--- config.mk ---
export PLATFORM = ihp-sg13g2
export DESIGN_NAME = pattern_scan_ctrl
export DESIGN_NICKNAME = d
export VERILOG_FILES = /design/src/rtl/pattern_scan_ctrl.sv
export SDC_FILE = /design/constraint.sdc
export NUM_CORES = 1
export LEC_CHECK = 0
export BUFFER_PORTS_ARGS = -buffer_cell sg13g2_buf_4
export CAP_MARGIN = 15
export CORE_AREA = 20 20 83 86
export DETAILED_ROUTE_END_ITERATION = 10
export DIE_AREA = 0 0 103 106
export PLACE_DENSITY_LB_ADDON = 0.05
export SLEW_MARGIN = 20
export SYNTH_ARGS = -nofsm -noshare
export SYNTH_HDL_FRONTEND = slang
export SYNTH_SLANG_ARGS = --single-unit
--- constraint.sdc ---
create_clock -name clk -period 2.05 [get_ports clk]
set_input_delay 0.615 -clock clk [delete_from_list [all_inputs] [get_ports clk]]
set_output_delay 0.615 -clock clk [all_outputs]
set_load 0.05 [all_outputs]
--- src/rtl/pattern_scan_ctrl.sv ---
// Serial pattern detector: configurable pattern/length/overlap, start/stop scan control.
// Define PATTERN_SCAN_COUNT_EN to build the saturating detection counter.
module pattern_scan_ctrl #(
    parameter int PAT_W = 4,
    parameter int CNT_W = 8
) (
    input  logic                         clk,
    input  logic                         reset_n,
    input  logic                         cfg_valid,
    output logic                         cfg_ready,
    input  logic [PAT_W-1:0]             cfg_pattern,
    input  logic [$clog2(PAT_W+1)-1:0]   cfg_len,
    input  logic                         cfg_overlap,
    input  logic                         start,
    input  logic                         stop,
    input  logic                         in_valid,
    input  logic                         inbit,
    output logic                         busy,
    output logic                         detect,
    output logic [CNT_W-1:0]             det_count,
    output logic                         count_sat,
    output logic                         cfg_err
);
    localparam int LEN_W = $clog2(PAT_W + 1);
    localparam logic [LEN_W-1:0] MAX_LEN = LEN_W'(PAT_W);
    localparam logic [PAT_W-1:0] DEF_PAT = PAT_W'(4'b1001);
    localparam logic [LEN_W-1:0] DEF_LEN = LEN_W'(4);

    typedef enum logic {IDLE, SCAN} state_t;
    state_t state, state_nxt;

    logic [1:0]       rst_sync;
    logic             rst_int_n;
    logic [PAT_W-1:0] pat_p1, hist_p1, hist_shift, len_mask;
    logic [LEN_W-1:0] len_p1, fill_p1, fill_inc;
    logic             ovl_p1, detect_p1, cfg_err_p1;
    logic             cfg_take, cfg_legal, scan_start, scan_stop, sample, match;

    // Assert asynchronously, release two edges after reset_n rises.
    always_ff @(posedge clk or negedge reset_n) begin
        if (!reset_n) rst_sync <= 2'b00;
        else          rst_sync <= {rst_sync[0], 1'b1};
    end
    assign rst_int_n = rst_sync[1];

    always_ff @(posedge clk or negedge rst_int_n) begin
        if (!rst_int_n) state <= IDLE;
        else            state <= state_nxt;
    end

    always_comb begin
        state_nxt = state;
        cfg_ready = 1'b0;
        busy      = 1'b0;
        case (state)
            IDLE: begin
                cfg_ready = 1'b1;
                if (start && !stop) state_nxt = SCAN;
            end
            SCAN: begin
                busy = 1'b1;
                if (stop) state_nxt = IDLE;
            end
            default: state_nxt = IDLE;
        endcase
    end

    assign cfg_take   = (state == IDLE) && cfg_valid;
    assign cfg_legal  = (cfg_len != '0) && (cfg_len <= MAX_LEN);
    assign scan_start = (state == IDLE) && start && !stop;
    assign scan_stop  = (state == SCAN) && stop;
    assign sample     = (state == SCAN) && !stop && in_valid;
    assign hist_shift = {hist_p1[PAT_W-2:0], inbit};
    assign fill_inc   = (fill_p1 >= MAX_LEN) ? MAX_LEN : fill_p1 + 1'b1;

    always_comb begin
        len_mask = '0;
        for (int i = 0; i < PAT_W; i++) len_mask[i] = (LEN_W'(i) < len_p1);
    end

    assign match = (((hist_shift ^ pat_p1) & len_mask) == '0) && (fill_inc >= len_p1);

    // Shadow configuration; illegal offers only raise the sticky error.
    always_ff @(posedge clk or negedge rst_int_n) begin
        if (!rst_int_n) begin
            pat_p1     <= DEF_PAT;
            len_p1     <= DEF_LEN;
            ovl_p1     <= 1'b0;
            cfg_err_p1 <= 1'b0;
        end else if (cfg_take) begin
            if (cfg_legal) begin
                pat_p1     <= cfg_pattern;
                len_p1     <= cfg_len;
                ovl_p1     <= cfg_overlap;
                cfg_err_p1 <= 1'b0;
            end else begin
                cfg_err_p1 <= 1'b1;
            end
        end
    end

    // Non-overlap mode restarts the fill so matched bits cannot be reused.
    always_ff @(posedge clk or negedge rst_int_n) begin
        if (!rst_int_n) begin
            hist_p1   <= '0;
            fill_p1   <= '0;
            detect_p1 <= 1'b0;
        end else begin
            detect_p1 <= sample && match;
            if (scan_start) begin
                fill_p1 <= '0;
            end else if (scan_stop) begin
                hist_p1 <= '0;
                fill_p1 <= '0;
            end else if (sample) begin
                hist_p1 <= hist_shift;
                fill_p1 <= (match && !ovl_p1) ? '0 : fill_inc;
            end
        end
    end

    assign detect  = detect_p1;
    assign cfg_err = cfg_err_p1;

`ifdef PATTERN_SCAN_COUNT_EN
    logic [CNT_W-1:0] cnt_p1;

    function automatic logic [CNT_W-1:0] sat_inc(input logic [CNT_W-1:0] v);
        return (&v) ? v : v + 1'b1;
    endfunction

    always_ff @(posedge clk or negedge rst_int_n) begin
        if (!rst_int_n)           cnt_p1 <= '0;
        else if (scan_start)      cnt_p1 <= '0;
        else if (sample && match) cnt_p1 <= sat_inc(cnt_p1);
    end

    assign det_count = cnt_p1;
    assign count_sat = &cnt_p1;
`else
    assign det_count = '0;
    assign count_sat = 1'b0;
`endif

endmodule

==> results.yml, run 1 <==
clock_tree:
  tritoncts: "built"
  cts.sinks: 19
  htreeDepth: 2
  cts-root-buf: "buf_2"
  numCtsBuffers: 5
  cts_buffer_depth: 2
  clk_latency_ps: 190
  hold_buffers: 0
  cts_setup_buffers: 0
  cts.clk_slew.worst_paths_ps: 60
  cts_resized: 0
routing:
  highest_layer: "Metal4"
  wl_per_cell_um: 22.1
  drtIter0Drc: 31
  drc: 0
  ant_nets: 0
  dr.pass1.iters: 4
  wl_metal4_um: 77
  wl_metal3_mm: 1.29
  metal2_length_mm: 1.51
  vias_per_cell: 5.52
  wl_mm: 2.88
  num_vias: 718
logic_synthesis:
  synth-main-ff-cell: "dfrbpq_1"
  synthMostInstantiatedCell: "dfrbpq_1"
  syn_area_um2: 1800
  synthTopCellsByCount: "dfrbpq_1 (19), buf_1 (9), inv_1 (9), o21ai_1 (8), nand2_1 (7)"
  synth_cell_types: 29
  synth_area_leaders: "dfrbpq_1 (52%), mux2_1 (5.0%), o21ai_1 (4.0%)"
  yosysWarnings: 1
  yosys.area.top_type: "dfrbpq_1"
  synth_area_per_cell_um2: 17.2
  synth-seq-area-share_pct: 51.7
  synth.top_cell.area_share_pct: 51.7
  netlist_instances: 105
  ys_seq_elements: 19
cells_and_area:
  layout.nets: 146
  seq_area_um2: 931
  drive_above_1_share_pct: 23.1
  final.fill_count: 207
  n_antenna_cell: 0
  multi_input_area_um2: 693
  synthToLayoutAreaGrowth_pct: 16.4
global_route:
  grt_pass1_wl_mm: 4.71
  grt_pass1_vias: 804
  grt_usage_pct: 4.16
  grt_max_degree: 9
  overflow: 0
  antenna_found_initial: 0
floorplanning:
  die_area_um2: 10900
  fp.dieH_um: 106
  io_pins: 28
  die_w_um: 103
  start_util_pct: 47.7
  rows: 16
  tap_cells: 0
  core_area_um2: 3770
timing:
  worst_slew_pin_slew_ps: 227
  fin_crit_sh_pct: 61.4
  finalSetupViolCount: 0
  slew_violations: 0
  rsz0062_at_grt: "no"
  finalCriticalPeriod_ps: 1260
  clock_skew_ps: 6.77
  slew_headroom_pct: 91.0
  finalWorstSetupSlack_ps: 790
  hold_viol: 0
  timing.setup.tns_ps: 0
  drv_fanout: 0
  max_freq_mhz: 794
worst_setup_path:
  critPathArrivalTime_ps: 640
  crit_type: "flop to output pin"
  start_kind: "flop"
  end_kind: "output pin"
  crit_path_max_fanout: 6
  required_ps: 1430
placed_design:
  dp_slack_ps: 648
  gp_congestion: 0.508
  port-buffer-count: 18
  hpwlAfterDp_mm: 2.42
outcome:
  run_status: "complete, no violations"
hold_path:
  hp-class: "flop to flop"
power:
  power_density_nw_per_um2: 427
  peakVddDrop_mv: 3.53
  p_leak_nw: 117
job:
  drv_cap: 0
final timing paths:
path                       slack (ps)                      to                   start  cells after the start
hold / removal                    210   rst_sync[1]$_DFF_PN0_   rst_sync[0]$_DFF_PN0_                      0
setup / recovery                  790               cfg_ready         state$_DFF_PN0_                      2
hold reg to reg                   210   rst_sync[1]$_DFF_PN0_   rst_sync[0]$_DFF_PN0_                      0
max in group asynchronous        1420   len_p1[2]$_DFFE_PN1P_   rst_sync[1]$_DFF_PN0_                      1
setup reg to reg                 1070        detect$_DFF_PN0_  fill_p1[2]$_DFFE_PN0P_                      6
min in group asynchronous         360  hist_p1[1]$_DFFE_PN0P_   rst_sync[1]$_DFF_PN0_                      0
critical path, cell delays in order (launching register included):
cell,delay (ps)
dfrbpq_1,260
inv_1,80
buf_4,120
placed cells by master, fill, tap and decap left out, drive strengths merged:
master  count
a21oi       4
a22oi       5
and2        3
and3        1
buf        27
dfrbpq     19
inv        11
mux2        5
nand2       8
nand2b      1
nand3       6
nor2        3
nor2b       1
nor3        6
nor4        4
o21ai       8
or2         1
tiehi       1
tielo       9
xnor2       5
xor2        2
cells by family after synthesis:
logic type	count (synthesis)	synth area share [%]
flip-flops	19	51.7
XOR/XNOR	7	5.64
AO/OA/AOI/OAI	17	9.36
buffers and inverters	21	9.06
multiplexers	5	5.04
AND/OR/NAND/NOR	34	18.4
other	2	0.806
layer usage:
layer,GRT usage (%),vias to the layer above
Metal1,-,401
Metal4,0.138,0
Metal5,0,-
Metal2,10.3,305
Metal3,6.75,12
cell type report:
class	instances	share of cell area, %
Sequential cell	19	44.4
Tie cell	10	3.46
Clock inverter	1	0.260
Multi-Input combinational cell	63	33.0
Clock buffer	5	2.16
Timing Repair Buffer	22	13.8
Inverter	10	2.85
report_power, final:
group	internal [mW]	switching [mW]	total [mW]
combinational	0.0726	0.0880	0.161
sequential	0.570	0.0372	0.607
clock	0.0500	0.0778	0.128
per-stage QoR:
step	hold WS [ps]	area, um2	instances	util, %	total power, mW
2_1_floorplan	184	1860	113	-	0.732
3_3_place_gp	185	2050	124	54.2	0.774
3_5_place_dp	195	2050	124	54.2	0.776
4_1_cts	210	2100	130	55.6	0.900
5_1_grt	220	2100	130	55.6	0.937
6_report	205	2100	130	55.6	0.895
state kept, by name, summed over array words and instances (netlist names):
signal,count
detect,1
ovl_p1,1
state,1
hist_p1,3
pat_p1,4
fill_p1,3
cfg_err,1
len_p1,3
rst_sync,2
No activity file was read; power rests on OpenSTA's default activity.
==> run 2, diff against run 1 <==
clock period = 1.08 ns   (was 2.05 ns; I/O delays follow)
==> results.yml, run 2 (synthesis results as in run 1) <==
outcome:
  run_status: "complete, no violations"
worst_setup_path:
  crit_type: "flop to output pin"
  cp_num_buf_inv: 2
  critPathArrivalTime_ps: 640
  crit_path_max_fanout: 6
  end_kind: "output pin"
  critPathSlowestCell: "dfrbpq_1"
  required_ps: 760
  crit_chain: "inv_1 > buf_4"
  cpPeakStageDelay_ps: 250
  critPathTopFamily: "flip-flops"
  start_kind: "flop"
clock_tree:
  cts-root-buf: "buf_2"
  htreeDepth: 2
  cts.sinks: 19
  cts.clk_slew.worst_paths_ps: 60
  hold_buffers: 0
  cts_buffer_depth: 2
  cts_resized: 0
  clk_latency_ps: 190
  tritoncts: "built"
  numCtsBuffers: 5
timing:
  clock_skew_ps: 4.94
  hold_slack_ps: 202
  max_freq_mhz: 1030
  hold_viol: 0
  worst_slew_pin_slew_ps: 192
  rsz0062_at_grt: "no"
  drv_fanout: 0
  fin_crit_sh_pct: 89.6
  slew_headroom_pct: 92.3
  slew_violations: 0
  finalCriticalPeriod_ps: 968
  finalSetupViolCount: 0
global_route:
  grt_pass1_vias: 806
  antenna_found_initial: 0
  grt_pass1_wl_mm: 4.77
  overflow: 0
  grt_max_degree: 9
  grt_usage_pct: 4.19
power:
  power_mw: 1.70
  p_leak_nw: 113
  p_int_mw: 1.32
  seqPwrFrac_pct: 67.8
  p_sw_mw: 0.383
  power_frac_clock_pct: 14.0
  power_density_nw_per_um2: 795
  pwr-share-comb_pct: 18.3
  netSwitchingFraction_pct: 22.5
  peakVddDrop_mv: 4.04
routing:
  num_vias: 740
  wl_per_cell_um: 21.7
  wl_mm: 2.89
  vias_per_cell: 5.56
  drtIter0Drc: 59
  ant_nets: 0
  dr.pass1.iters: 4
  drc: 0
placed_design:
  gp_congestion: 0.508
  hpwlAfterDp_mm: 2.43
  port-buffer-count: 18
floorplanning:
  die_area_um2: 10900
  die_w_um: 103
  fp.dieH_um: 106
  start_util_pct: 47.7
  core_area_um2: 3770
  io_pins: 28
  rows: 16
  tap_cells: 0
cells_and_area:
  final_common_cell: "buf_4"
  synthToLayoutAreaGrowth_pct: 18.8
  largest_reg_flops: 4
  largest_register: "pat_p1"
  n_antenna_cell: 0
  layout.nets: 149
  drive_above_1_share_pct: 24.8
  layout_common_cells: "buf_4 (21), dfrbpq_1 (19), inv_1 (10)"
hold_path:
  hp-class: "flop to flop"
job:
  drv_cap: 0
-- run 2: changes by cell type in the layout (fill, tap and decap cells not counted) --
cell   before  now
buf_4      18   21
-- run 2: power by group through the flow --
stage | logic, mW | clock network [mW] | registers, mW
floorplan | 0.222 | 0 | 1.17
global placement | 0.303 | 0 | 1.17
detailed placement | 0.309 | 0 | 1.17
CTS | 0.309 | 0.249 | 1.16
global route | 0.339 | 0.279 | 1.17
finish | 0.311 | 0.238 | 1.15
-- run 2: metal layers --
metal	vias to the layer above	GRT usage [%]	routed length, um
Metal5	-	0	0
Metal4	0	0.0920	54
Metal3	16	7.11	1380
Metal2	318	9.98	1460
Metal1	406	-	-
-- run 2: what timing repair did --
action                                  4_1_cts  5_1_grt
setup buffers                                 0        1
endpoints found under the setup margin        0        1
hold endpoints to repair                      0        0
-- run 2: path summary, 6_finish.rpt --
check / start / cells after the start / endpoint / slack (ps)
min reg2reg: rst_sync[0]$_DFF_PN0_ / 0 / rst_sync[1]$_DFF_PN0_ / 200
min: rst_sync[0]$_DFF_PN0_ / 0 / rst_sync[1]$_DFF_PN0_ / 200
max in group asynchronous: rst_sync[1]$_DFF_PN0_ / 1 / len_p1[0]$_DFFE_PN0P_ / 400
max: state$_DFF_PN0_ / 2 / cfg_ready / 110
max reg2reg: state$_DFF_PN0_ / 5 / fill_p1[0]$_DFFE_PN0P_ / 160
min in group asynchronous: reset_n / 1 / rst_sync[0]$_DFF_PN0_ / 310
-- run 2: area by class of cell --
| type | instances | area (um2) |
|---|---|---|
| repair buffers | 25 | 334 |
| clock inverters | 1 | 5.44 |
| clock buffers | 5 | 45.4 |
| fillers | 217 | 1630 |
| inverters | 10 | 59.9 |
| multi-input cells | 63 | 693 |
| flip-flops and latches | 19 | 931 |
| tie cells | 10 | 72.6 |
-- run 2: stage by stage --
stage          cell area, um2  TNS [ps]  cells  utilization (%)  setup WS (ps)
6_report                 2140         0    133             56.7            112
5_1_grt                  2140         0    133             56.7           13.7
4_1_cts                  2130         0    132             56.3           72.7
3_5_place_dp             2080     -42.8    126             55.0          -42.8
3_3_place_gp             2080         0    126             55.0           36.2
2_1_floorplan            1860         0    113                -           51.0
